--- src/rtl/vga_fade_stage.sv ---
// Brightness fade stage between the object mux and the VGA DAC: scales each
// pixel by a level 0..8 that steps once every FRAMES_PER_STEP frames.
module vga_fade_stage #(
  parameter int FRAMES_PER_STEP = 4
) (
  input  logic       clk,
  input  logic       resetN,
  input  logic [7:0] RGBIn,
  input  logic       startOfFrame,
  input  logic       fadeOutReq,
  input  logic       fadeInReq,
  output logic [7:0] RGBOut,
  output logic [3:0] fadeLevel,
  output logic       busy,
  output logic       fadeDone,
  output logic [1:0] o_dbg_state
);

  typedef enum logic [1:0] {
    BRIGHT  = 2'd0,
    DIM_OUT = 2'd1,
    DARK    = 2'd2,
    DIM_IN  = 2'd3
  } fade_state_t;

  localparam logic [7:0] LP_LAST_CNT = 8'(FRAMES_PER_STEP - 1);
  localparam logic [3:0] LP_LEVEL_MAX = 4'd8;

  fade_state_t r_state;
  logic [3:0]  r_level;
  logic [7:0]  r_frame_cnt;
  logic        r_fade_done;
  logic [7:0]  r_rgb_out;

  fade_state_t w_step_state;
  fade_state_t w_state_nxt;
  logic [3:0]  w_level_nxt;
  logic [7:0]  w_step_cnt;
  logic [7:0]  w_cnt_nxt;
  logic        w_done_nxt;
  logic        w_fading;

  logic [6:0]  w_r_prod;
  logic [6:0]  w_g_prod;
  logic [5:0]  w_b_prod;
  logic [7:0]  w_rgb_scaled;

  assign w_fading = (r_state == DIM_OUT) || (r_state == DIM_IN);

  always_ff @(posedge clk or negedge resetN) begin
    if (!resetN) begin
      r_state     <= BRIGHT;
      r_level     <= LP_LEVEL_MAX;
      r_frame_cnt <= 8'd0;
      r_fade_done <= 1'b0;
      r_rgb_out   <= 8'h00;
    end else begin
      r_state     <= w_state_nxt;
      r_level     <= w_level_nxt;
      r_frame_cnt <= w_cnt_nxt;
      r_fade_done <= w_done_nxt;
      r_rgb_out   <= w_rgb_scaled;
    end
  end

  // Frame step is resolved first; requests then act on the stepped state/level.
  always_comb begin
    w_step_state = r_state;
    w_level_nxt  = r_level;
    w_step_cnt   = r_frame_cnt;
    w_done_nxt   = 1'b0;
    if (startOfFrame && w_fading) begin
      if (r_frame_cnt == LP_LAST_CNT) begin
        w_step_cnt = 8'd0;
        if (r_state == DIM_OUT) begin
          w_level_nxt = r_level - 4'd1;
          if (r_level == 4'd1) begin
            w_step_state = DARK;
            w_done_nxt   = 1'b1;
          end
        end else begin
          w_level_nxt = r_level + 4'd1;
          if (r_level == LP_LEVEL_MAX - 4'd1) begin
            w_step_state = BRIGHT;
            w_done_nxt   = 1'b1;
          end
        end
      end else begin
        w_step_cnt = r_frame_cnt + 8'd1;
      end
    end

    w_state_nxt = w_step_state;
    w_cnt_nxt   = w_step_cnt;
    if (fadeOutReq) begin
      if ((w_step_state == BRIGHT) || (w_step_state == DIM_IN)) begin
        w_state_nxt = DIM_OUT;
        w_cnt_nxt   = 8'd0;
      end
    end else if (fadeInReq) begin
      if ((w_step_state == DARK) || (w_step_state == DIM_OUT)) begin
        w_state_nxt = DIM_IN;
        w_cnt_nxt   = 8'd0;
      end
    end
  end

  // Full-width products, then divide by 8; level 8 is an exact pass-through.
  always_comb begin
    w_r_prod     = 7'(RGBIn[7:5]) * 7'(r_level);
    w_g_prod     = 7'(RGBIn[4:2]) * 7'(r_level);
    w_b_prod     = 6'(RGBIn[1:0]) * 6'(r_level);
    w_rgb_scaled = {3'(w_r_prod >> 3), 3'(w_g_prod >> 3), 2'(w_b_prod >> 3)};
  end

  assign RGBOut      = r_rgb_out;
  assign fadeLevel   = r_level;
  assign busy        = w_fading;
  assign fadeDone    = r_fade_done;
  assign o_dbg_state = r_state;

endmodule
--- config.mk ---
export PLATFORM = ihp-sg13g2
export DESIGN_NAME = vga_fade_stage
export DESIGN_NICKNAME = d
export VERILOG_FILES = /design/src/rtl/vga_fade_stage.sv
export SDC_FILE = /design/constraint.sdc
export NUM_CORES = 1
export LEC_CHECK = 0
export ABC_AREA = 1
export BUFFER_PORTS_ARGS = -buffer_cell sg13g2_buf_2
export CAP_MARGIN = 20
export CORE_MARGIN = 25
export CORE_UTILIZATION = 35
export CTS_CLUSTER_DIAMETER = 200
export DETAILED_ROUTE_END_ITERATION = 10
export PLACE_DENSITY = 0.54
export SYNTH_ARGS = -nofsm -noshare
export SYNTH_HDL_FRONTEND = slang
export SYNTH_SLANG_ARGS = --single-unit
--- constraint.sdc ---
create_clock -name clk -period 1.45 [get_ports clk]
set_input_delay 0.29 -clock clk [delete_from_list [all_inputs] [get_ports clk]]
set_output_delay 0.29 -clock clk [all_outputs]
set_load 0.03 [all_outputs]
# After elaboration in Yosys (flattened, before gate mapping)
# Cells that the tools add are included.
[totals]
romBits = 0
latchBits = 0
ramBits = 0
mem_count = 0
regBits = 23
wordCells = 46
input_bits = 13
out_inout_bits = 16
[classes]
n_addsub = 3
n_mul = 3
muxes = 21
n_reduce_logical = 6
bitwise = 0
eq_ne = 8
n_div = 0
magnitude_cmp = 0
shifts = 0
[op_table]
columns = ["operator", "n"]
rows = [
  ["$mux W8", 6],
  ["$mux W2", 9],
  ["$mul A3 B4 Y6", 2],
  ["$add A8 B1 Y8 const B", 1],
  ["$eq A8 B2 Y1 const B", 1],
  ["$eq A2 B2 Y1 const B", 3],
  ["$mul A2 B4 Y5", 1],
  ["$mux W1", 5],
  ["$add A4 B1 Y4 const B", 1],
  ["$eq A2 B1 Y1 const B", 2],
  ["$eq A4 B1 Y1 const B", 1],
  ["$eq A4 B3 Y1 const B", 1],
  ["$mux W4", 1],
  ["$sub A4 B1 Y4 const B", 1],
  ["$logic_or A1 B1 Y1", 3],
  ["$logic_not A2 Y1", 1],
  ["$reduce_and A2 Y1", 1],
  ["$logic_and A1 B1 Y1", 1],
]

# Logic depth before layout (Yosys ltp)
# Gate-level depths: netlist (run 1).
[depth]
depth_word = 10
mapped_depth = 13
ltp_nobuf = 12

# Least setup slack after synthesis (run 1)
# No wires, ideal clock.
[synth_path]
kind = "register -> register"
start = "reg r_level[1] (netlist: fadeLevel[1])"
end = "reg r_rgb_out[7] (netlist: RGBOut[7])"
slack_ps = 248
setup_time_ps = 118
stages_incl_launch_ff = 11
arrival_time_ps = 1085
t_required_ps = 1332
n_path_buf = 1
synth_period_minus_slack_ps = 1202
cell_sequence = "dfrbpq_1 > buf_16 > nand2_2 > inv_4 > and3_1 > nand3_1 > o21ai_1 > nand2_2 > nand2_1 > nand2_1 > nand2_1"
[synth_via]
elab_chain_cells = 1
[synth_rtl]
columns = ["element", "line_no", "rtl"]
rows = [
  ["start, declared", "30", "logic [3:0] r_level;"],
  ["start signal, assigned", "59", "r_level <= w_level_nxt;"],
  ["$mul A3 B4 Y6", "110", "w_r_prod = 7'(RGBIn[7:5]) * 7'(r_level);"],
  ["net w_r_prod[5]", "43", "logic [6:0] w_r_prod;"],
  ["end signal, assigned", "62", "r_rgb_out <= w_rgb_scaled;"],
  ["end, declared", "33", "logic [7:0] r_rgb_out;"],
]
# The timed path passes the listed nets, and every way through them passes these cells.
# A chain may end at the register's enable or synchronous reset.

# Final worst setup path (run 1)
[layout_path]
start = "reg r_level[1] (netlist: fadeLevel[1])"
end = "reg r_rgb_out[4] (netlist: RGBOut[4])"
[layout_via]
elab_chain_cells = 1
[layout_rtl]
columns = ["element", "line_no", "rtl"]
rows = [
  ["$mul A3 B4 Y6", "111", "w_g_prod = 7'(RGBIn[4:2]) * 7'(r_level);"],
  ["net w_g_prod[5]", "44", "logic [6:0] w_g_prod;"],
]
# The timed path passes the listed nets, and every way through them passes these cells.

==> results of run 1 <==
==> through the flow <==
stage | util, % | total power, mW | setup slack (ns) | hold slack, ns
floorplan | - | 1.97 | 0.248 | 0.270
global placement | 39.4 | 2.17 | 0.210 | 0.281
detailed placement | 39.4 | 2.17 | 0.193 | 0.284
CTS | 40.4 | 2.45 | 0.217 | 0.275
global route | 40.4 | 2.58 | 0.138 | 0.278
finish | 40.4 | 2.41 | 0.249 | 0.285
==> sequential cells by signal (all words and copies together), names as in the netlist <==
register / cells
RGBOut: 8
fadeDone: 1
fadeLevel: 4
o_dbg_state: 2
r_frame_cnt: 8
==> worst paths after layout <==
check	start	end	slack, ns	cells past startpoint
min in group asynchronous	resetN	o_dbg_state[1]	0.33	1
worst min-delay path	RGBIn[1]	RGBOut[1]	0.29	3
worst min register to register	fadeLevel[3]	fadeLevel[3]	0.30	1
max in group asynchronous	resetN	r_frame_cnt[5]	0.85	2
worst max-delay path	fadeLevel[1]	RGBOut[4]	0.25	9
worst max register to register	fadeLevel[1]	RGBOut[4]	0.25	9
==> where the power goes <==
group	switching [mW]	total, mW	internal (mW)
sequential	0.0738	1.18	1.10
combinational	0.593	0.966	0.373
clock	0.140	0.269	0.129
==> placed cells by master, fill, tap and decap left out, types with 3 or more instances in the layout <==
cell	count
inv_2	3
o21ai_1	7
inv_1	27
nor3_1	8
nand2b_1	7
nand2_1	50
a21oi_1	8
buf_2	30
nor2_1	14
nand2_2	11
buf_1	6
nand3_1	16
xor2_1	7
xnor2_1	12
buf_4	5
dfrbpq_1	23
==> area by class of cell <==
| cell class | count | share of cell area [%] |
|---|---|---|
| Clock inverter | 1 | 0.173 |
| Inverter | 30 | 5.53 |
| Sequential cell | 23 | 35.8 |
| Timing Repair Buffer | 36 | 10.0 |
| Clock buffer | 5 | 2.30 |
| Multi-Input combinational cell | 153 | 46.2 |
==> cells by family after synthesis <==
kind of cell           Yosys count  synth area share (%)
flip-flops                      23                  39.6
buffers and inverters           34                  9.30
AO/OA/AOI/OAI                   17                  5.54
XOR/XNOR                        19                  9.68
multiplexers                     1                 0.637
AND/OR/NAND/NOR                116                  35.3
==> metal layers <==
| metal | vias up | share of wire, % |
|---|---|---|
| Metal2 | 536 | 56 |
| Metal1 | 750 | - |
| Metal4 | 0 | 0.27 |
| Metal5 | - | 0 |
| Metal3 | 6 | 43 |
==> worst reg2reg max path, delay by kind of cell (launching register included) <==
kind	cells	stage delay [ns]
compound gates	1	0.19
simple gates	7	0.55
buf+inv	1	0.05
flops	1	0.29
==> impl_metrics.csv, run 1 <==
group,metric,value,unit
grt,metal4_usage,0,%
finish,drive_gt1_share,22.6,%
placement,place_congestion,0.474,
timing,min_period_over_period,82.8,%
timing,grt_setup_unrepaired,"no",
finish,register_area,1130,um^2
timing,max_freq,833,MHz
route,wl_metal3,2.07,mm
route,metal2_length,2.71,mm
grt,grtUsageTotal,3.53,%
floorplanning,nWellTaps,0,
logic_synthesis,yosys.cell_count.top_type,"nand2_1",
logic_synthesis,syn_avg_cell_area,13.6,um^2
route,drc_errors,0,
logic_synthesis,yosys.area.top_type,"dfrbpq_1",
critical_path,critPathMaxStageDelay,0.29,ns
clock_tree,root_buffer,"buf_4",
logic_synthesis,syn-num-nets,223,
floorplanning,initial_utilization,36.5,%
floorplanning,row_count,23,
logic_synthesis,yosysUniqueCellTypes,27,
floorplanning,chipHeight,140,um
critical_path,start_kind,"flip-flop",
logic_synthesis,ys_top_cells_by_area,"dfrbpq_1, nand2_1, xnor2_1, nand3_1, inv_1",
clock_tree,h-tree-depth,2,
flow_run,cap_viol_max_count,0,
finish,finish.instance_area,3150,um^2
grt,grt_busiest_layer,"Metal2",
critical_path,crit_slowest_cell,"dfrbpq_1",
route,drtIter0Drc,57,
clock_tree,cts_resized,0,
placement,io_buffers,28,
critical_path,path_cells,"nand2_2, inv_4, and3_1, nand3_1, o21ai_1, nand2_2, nand2_1, nand2_1, nand2_1",
clock_tree,holdBufCountCts,0,
finish,final_nets,262,
logic_synthesis,syn_inst,210,
logic_synthesis,synthesis.area,2850,um^2
grt,grt_antenna_before_repair,0,
logic_synthesis,ys_warn_count,1,
clock_tree,clock-sinks,23,
route,via_count,1292,
grt,use_metal3,5.71,%
min_path,worstHoldPathType,"input port to flip-flop",
critical_path,critPathArrivalTime,1.28,ns
grt,grt_pass1_vias,1330,
finish,area_growth,10.6,%
logic_synthesis,ys_ff_latch,23,
critical_path,worstPathRequired,1.53,ns
logic_synthesis,synth_flop_cell,"dfrbpq_1",
floorplanning,die-area,19700,um^2
timing,slew-limit-headroom,92.0,%
timing,finClkSkew,0.00169,ns
placement,placed_area,3070,um^2
finish,finalNonFillerCells,248,
status,status,"finished clean",
critical_path,worstSetupPathType,"flip-flop to flip-flop",
clock_tree,clk_pin_slew,0.04,ns
clock_tree,cts_setup_buffers,0,
logic_synthesis,synth_top_area_share,39.6,%
route,first_pass_iters,4,
logic_synthesis,ys_seq_area_share,39.6,%
route,wire_per_inst,19.4,um
placement,dp.cells,242,
floorplanning,core,7800,um^2
timing,period_minus_slack,1.20,ns
critical_path,path_max_fanout,7,
timing,setup_violations,0,
critical_path,critPathBufInv,1,
floorplanning,pin_count,29,
timing,drv_slew,0,
grt,grt_max_degree,9,
route,via_per_inst,5.21,
timing,hold_violations,0,
floorplanning,die_w,140,um
route,antenna_left,0,
clock_tree,clk_latency,0.19,ns
timing,tns,0,ns
timing,worst_pin_slew,0.201,ns
pwr,peakVddDrop,7.41,mV
grt,grt_pass1_wl,7.73,mm
clock_tree,cts_tree,"built",
grt,grt_remaining_overflow,0,
critical_path,cp_common_cell,"nand2_1",
critical_path,crit_family,"simple AND/OR/NAND/NOR gates",
critical_path,critPathCaptureType,"flip-flop",
grt,metal2_usage,8.77,%
timing,drv_fanout,0,
route,wl_metal4,13,um
route,routed_wl,4.80,mm
finish,multiInputGateArea,1460,um^2
clock_tree,cts_buffers,5,
logic_synthesis,synth_commonest_cells,"nand2_1, inv_1, dfrbpq_1",
clock_tree,clk_path_buf_depth,2,
placement,dp_hpwl,3.92,mm
finish,antenna_cells,0,
finish,fillers,528,
pwr,p_leak,297,nW
pwr,powerDensity,766,nW/um^2
Power figures use the tool's default switching activity.
==> run 2, diff against run 1 <==
- ABC_AREA: 1 -> 0
- PLACE_DENSITY: 0.54 -> 0.53
- clock period: 1.45 -> 1.15 ns (I/O delays scaled with it)
==> impl_metrics.csv, run 2 <==
group,metric,value,unit
grt,grt_antenna_before_repair,0,
timing,drv_slew,0,
timing,min_period_over_period,98.9,%
placement,io_buffers,28,
route,drtIter0Drc,94,
finish,drive_gt1_share,22.7,%
route,wire_per_inst,20.5,um
critical_path,path_cells,"xnor2_1, xnor2_1, nand4_1, nand4_1, buf_2, or4_1, nand4_1",
floorplanning,core,8620,um^2
route,via_count,1749,
finish,finish.instance_area,3930,um^2
flow_run,cap_viol_max_count,0,
clock_tree,h-tree-depth,2,
pwr,p_clk_share,10.0,%
grt,grt_max_degree,9,
pwr,pwr-share-seq,41.2,%
logic_synthesis,ys_ff_latch,23,
clock_tree,cts_tree,"built",
placement,placed_area,3770,um^2
pwr,internal_power,2.34,mW
timing,tns,0,ns
placement,place_congestion,0.495,
logic_synthesis,synthesis.area,3190,um^2
logic_synthesis,ys_seq_area_share,35.3,%
clock_tree,clk_pin_slew,0.05,ns
grt,grt_remaining_overflow,0,
floorplanning,die-area,21200,um^2
timing,worst_pin_slew,0.241,ns
logic_synthesis,syn-num-nets,244,
min_path,worstHoldPathType,"input port to flip-flop",
floorplanning,row_count,24,
critical_path,crit_slowest_cell,"dfrbpq_2",
timing,finalHoldWorstSlack,0.202,ns
finish,fin_util,45.6,%
pwr,finalPower,3.57,mW
critical_path,worstPathRequired,1.21,ns
timing,hold_violations,0,
route,metal2_length,3.39,mm
route,wl_metal3,2.87,mm
logic_synthesis,syn_avg_cell_area,13.8,um^2
status,status,"finished clean",
logic_synthesis,yosysUniqueCellTypes,30,
route,first_pass_iters,4,
timing,period_minus_slack,1.14,ns
logic_synthesis,synth_top_area_share,35.3,%
floorplanning,nWellTaps,0,
route,drc_errors,0,
pwr,p_sw,1.23,mW
grt,grt_pass1_wl,10.5,mm
finish,fillers,570,
finish,final_common_cell,"buf_2",
finish,layout_common_cells,"buf_2, buf_1, nand2_1, nor2_1",
critical_path,start_kind,"flip-flop",
route,wl_metal4,139,um
clock_tree,root_buffer,"buf_4",
timing,drv_fanout,0,
finish,area_growth,23.3,%
finish,final_nets,325,
critical_path,path_max_fanout,8,
pwr,p_sw_share,34.4,%
route,via_per_inst,5.59,
pwr,powerDensity,909,nW/um^2
logic_synthesis,synth_commonest_cells,"nor2_1, nand2_1, dfrbpq_1",
clock_tree,holdBufCountCts,0,
placement,dp_hpwl,5.21,mm
floorplanning,initial_utilization,37.0,%
critical_path,critPathMaxStageDelay,0.25,ns
pwr,peakVddDrop,4.55,mV
timing,setup_violations,0,
critical_path,crit_family,"simple AND/OR/NAND/NOR gates",
floorplanning,die_w,145,um
critical_path,worstSetupPathType,"flip-flop to flip-flop",
logic_synthesis,yosys.cell_count.top_type,"nor2_1",
timing,max_freq,879,MHz
critical_path,critPathCaptureType,"flip-flop",
logic_synthesis,ys_top_cells_by_area,"dfrbpq_1, xnor2_1, nor2_1, nand2_1, o21ai_1",
clock_tree,clock-sinks,23,
critical_path,critPathBufInv,1,
pwr,p_leak,306,nW
route,routed_wl,6.40,mm
critical_path,cp_common_cell,"nand4_1",
pwr,pwr-share-comb,48.7,%
logic_synthesis,yosys.area.top_type,"dfrbpq_1",
logic_synthesis,synth_flop_cell,"dfrbpq_1",
logic_synthesis,syn_inst,231,
floorplanning,pin_count,29,
timing,grt_setup_unrepaired,"yes",
logic_synthesis,ys_warn_count,1,
grt,grt_pass1_vias,1800,
critical_path,critPathArrivalTime,1.20,ns
route,antenna_left,0,
clock_tree,clk_path_buf_depth,2,
timing,finClkSkew,0.00658,ns
clock_tree,clk_latency,0.19,ns
finish,antenna_cells,0,
grt,grtUsageTotal,4.21,%
floorplanning,chipHeight,145,um
clock_tree,cts_buffers,5,
timing,slew-limit-headroom,90.4,%
[run 2: path summary, 6_finish.rpt]
kind | from | endpoint | slack [ns] | depth (start not counted)
hold reg to reg | r_frame_cnt[1] | r_frame_cnt[1] | 0.33 | 2
setup / recovery | fadeLevel[2] | RGBOut[7] | 0.01 | 7
min in group asynchronous | resetN | r_frame_cnt[6] | 0.25 | 1
setup reg to reg | fadeLevel[2] | RGBOut[7] | 0.01 | 7
hold / removal | fadeInReq | o_dbg_state[1] | 0.20 | 3
max in group asynchronous | resetN | r_frame_cnt[2] | 0.61 | 2
[run 2: cell type report]
type,instances,area (um^2),area share (%)
multi-input combinational,179,1830,46.5
inverter,11,63.5,1.61
sequential,23,1140,28.9
timing repair buffer,92,813,20.7
clock inverter,1,5.44,0.138
clock buffer,7,87.1,2.21
[run 2: cell families (layout without fill, tap and decap cells)]
group | after synthesis | count (layout) | synth area share (%)
and+or+nand+nor | 106 | 106 | 29.9
AOI/OAI and AO/OA | 48 | 48 | 14.9
buffers and inverters | 29 | 111 | 8.41
xor gates and xnor gates | 24 | 24 | 10.9
DFF | 23 | 23 | 35.3
muxes | 1 | 1 | 0.569
[run 2: power by group through the flow]
stage | Sequential (mW) | Clock, mW | Combinational [mW]
after floorplan | 1.64 | 0 | 0.998
after global placement | 1.49 | 0 | 1.69
after detailed placement | 1.49 | 0 | 1.70
after CTS | 1.47 | 0.375 | 1.70
after global routing | 1.49 | 0.406 | 1.93
final | 1.47 | 0.359 | 1.74
[run 2: worst register-to-register path, stage by stage, from the launching register on]
cell and delay [ns]:
dfrbpq_2 0.25, xnor2_1 0.13, xnor2_1 0.15, nand4_1 0.14
nand4_1 0.07, buf_2 0.10, or4_1 0.08, nand4_1 0.10
[run 2: repair_timing]
item                                   in CTS  in global routing
resized for setup                           1                 15
gates cloned                                0                  0
pin swaps                                   3                 10
endpoints found under the hold margin       0                  0
setup buffers                               0                  3
setup endpoints to repair                   2                 12
[run 2: per-stage QoR]
step | instances | worst slack [ns]
6_report | 313 | 0.0129
5_1_grt | 313 | -0.0817
4_1_cts | 311 | 0.00124
3_5_place_dp | 303 | -0.0552
3_3_place_gp | 303 | -0.0378
2_1_floorplan | 231 | -0.0415
[run 2: per-layer routing]
layer	GRT usage, %	vias up	share of wire, %
Metal1	-	977	-
Metal2	10.3	748	53
Metal3	6.93	24	45
Metal4	0	0	2.2
Metal5	0	-	0
==> run 3, diff against run 2 <==
- REMOVE_ABC_BUFFERS: not set -> 1
==> impl_metrics.csv, run 3 (synthesis results as in run 2) <==
group,metric,value,unit
finish,drive_gt1_share,17.2,%
critical_path,reg2regPathDepth,9,
critical_path,cp_common_cell,"buf_1",
timing,finClkSkew,0.00113,ns
timing,drv_slew,0,
pwr,p_leak,307,nW
critical_path,start_kind,"flip-flop",
grt,grt_pass1_wl,9.86,mm
floorplanning,die-area,21200,um^2
timing,grt_setup_unrepaired,"yes",
finish,final_common_cell,"buf_1",
floorplanning,pin_count,29,
route,routed_wl,6.23,mm
floorplanning,nWellTaps,0,
timing,hold_violations,0,
finish,layout_common_cells,"buf_1, buf_2, nor2_1, nand2_1, dfrbpq_1",
floorplanning,core,8620,um^2
finish,finalNonFillerCells,320,
clock_tree,holdBufCountCts,0,
min_path,worstHoldPathCells,3,
clock_tree,clk_latency,0.19,ns
floorplanning,initial_utilization,37.0,%
grt,metal4_usage,0,%
clock_tree,h-tree-depth,2,
clock_tree,cts_buffers,5,
grt,grt_antenna_before_repair,0,
flow_run,cap_viol_max_count,0,
placement,place_congestion,0.487,
clock_tree,clock-sinks,23,
timing,setup_violations,0,
grt,grt_busiest_layer,"Metal2",
placement,dp_slack,-0.0767,ns
placement,dp_hpwl,4.99,mm
placement,io_buffers,28,
critical_path,path_max_fanout,8,
timing,slew-limit-headroom,91.4,%
critical_path,critPathBufInv,4,
status,status,"finished clean",
critical_path,crit_family,"buffers and inverters",
timing,min_period_over_period,99.4,%
critical_path,critPathCaptureType,"flip-flop",
floorplanning,row_count,24,
critical_path,critPathMaxStageDelay,0.24,ns
clock_tree,root_buffer,"buf_4",
clock_tree,cts_tree,"built",
route,drc_errors,0,
route,drtIter0Drc,84,
critical_path,rrSetupSlack,0.007,ns
pwr,peakVddDrop,9.63,mV
route,first_pass_iters,4,
floorplanning,chipHeight,145,um
grt,grt_max_degree,9,
critical_path,crit_slowest_cell,"dfrbpq_2",
grt,use_metal3,7.06,%
clock_tree,clk_pin_slew,0.04,ns
timing,worst_pin_slew,0.217,ns
grt,grt_pass1_vias,1746,
min_path,hp-start,"fadeInReq",
clock_tree,clk_path_buf_depth,2,
critical_path,worstPathRequired,1.22,ns
floorplanning,die_w,145,um
grt,grt_remaining_overflow,0,
grt,grtUsageTotal,3.95,%
timing,finalHoldWorstSlack,0.218,ns
route,antenna_left,0,
min_path,worstHoldEndpoint,"o_dbg_state[1]",
route,via_count,1773,
route,via_per_inst,5.54,
critical_path,critPathArrivalTime,1.21,ns
critical_path,path_cells,"buf_1, nand2_1, a221oi_1, o21ai_1, nand4_1, buf_2, buf_1, buf_1, xnor2_1",
timing,drv_fanout,0,
critical_path,r2r_start,"fadeLevel[2]",
min_path,worstHoldPathType,"input port to flip-flop",
timing,max_freq,875,MHz
grt,metal2_usage,8.91,%
critical_path,worstSetupPathType,"flip-flop to flip-flop",
timing,setup_ws,0.00671,ns
route,wire_per_inst,19.5,um
finish,fin_util,45.6,%
pwr,finalPower,3.52,mW
pwr,powerDensity,894,nW/um^2
finish,antenna_cells,0,
finish,final_nets,334,
finish,area_growth,23.3,%
timing,period_minus_slack,1.14,ns
placement,dp.cells,310,
critical_path,r2r-end,"RGBOut[6]",
run 3: cell types whose count changed in the layout (fill, tap and decap cells not counted), sizes merged:
cell and delta:
buf +7
run 3: worst max path at each step:
stage | start | end | slack, ns | cells past startpoint
after floorplan | fadeLevel[2] | RGBOut[7] | -0.33 | 6
after global placement | RGBIn[7] | RGBOut[7] | -0.04 | 8
after detailed placement | RGBIn[5] | RGBOut[7] | -0.08 | 8
after CTS | fadeLevel[2] | RGBOut[6] | 0.002 | 9
after global routing | fadeLevel[1] | RGBOut[7] | -0.1 | 8
final | fadeLevel[2] | RGBOut[6] | 0.007 | 9
run 3: worst min-delay path, stage by stage:
cell and delay, ns:
buf_2 0.06, nand2_1 0.03, a22oi_1 0.05
run 3: metrics by stage:
| stage | setup TNS (ns) | area, um^2 |
|---|---|---|
| finish | 0 | 3940 |
| global route | -0.280 | 3940 |
| CTS | 0 | 3880 |
| detailed placement | -0.169 | 3760 |
| global placement | -0.107 | 3760 |
| floorplan | -2.29 | 2980 |
run 3: what timing repair did:
item,4_1_cts,5_1_grt
endpoints found under the setup margin,6,11
resized for setup,5,7
pin swaps,8,8
setup buffers,1,3
run 3: report_power, final:
part	total, mW	internal [mW]	switching (mW)
sequential	1.47	1.39	0.0836
combinational	1.71	0.750	0.962
clock	0.335	0.163	0.172
total	3.52	2.30	1.22
run 3: routing by layer:
| metal | wire [um] | share of wire, % | up-vias |
|---|---|---|---|
| Metal5 | 0 | 0 | - |
| Metal3 | 2940 | 47 | 26 |
| Metal4 | 95 | 1.5 | 0 |
| Metal2 | 3190 | 51 | 756 |
| Metal1 | - | - | 991 |
run 3: cell type report:
cell class              instances  area [um^2]
inverters                      11         59.9
flip-flops and latches         23         1130
clock buffers                   5         72.6
fillers                       552         4690
multi-input cells             179         1830
clock inverters                 1         5.44
repair buffers                101          835
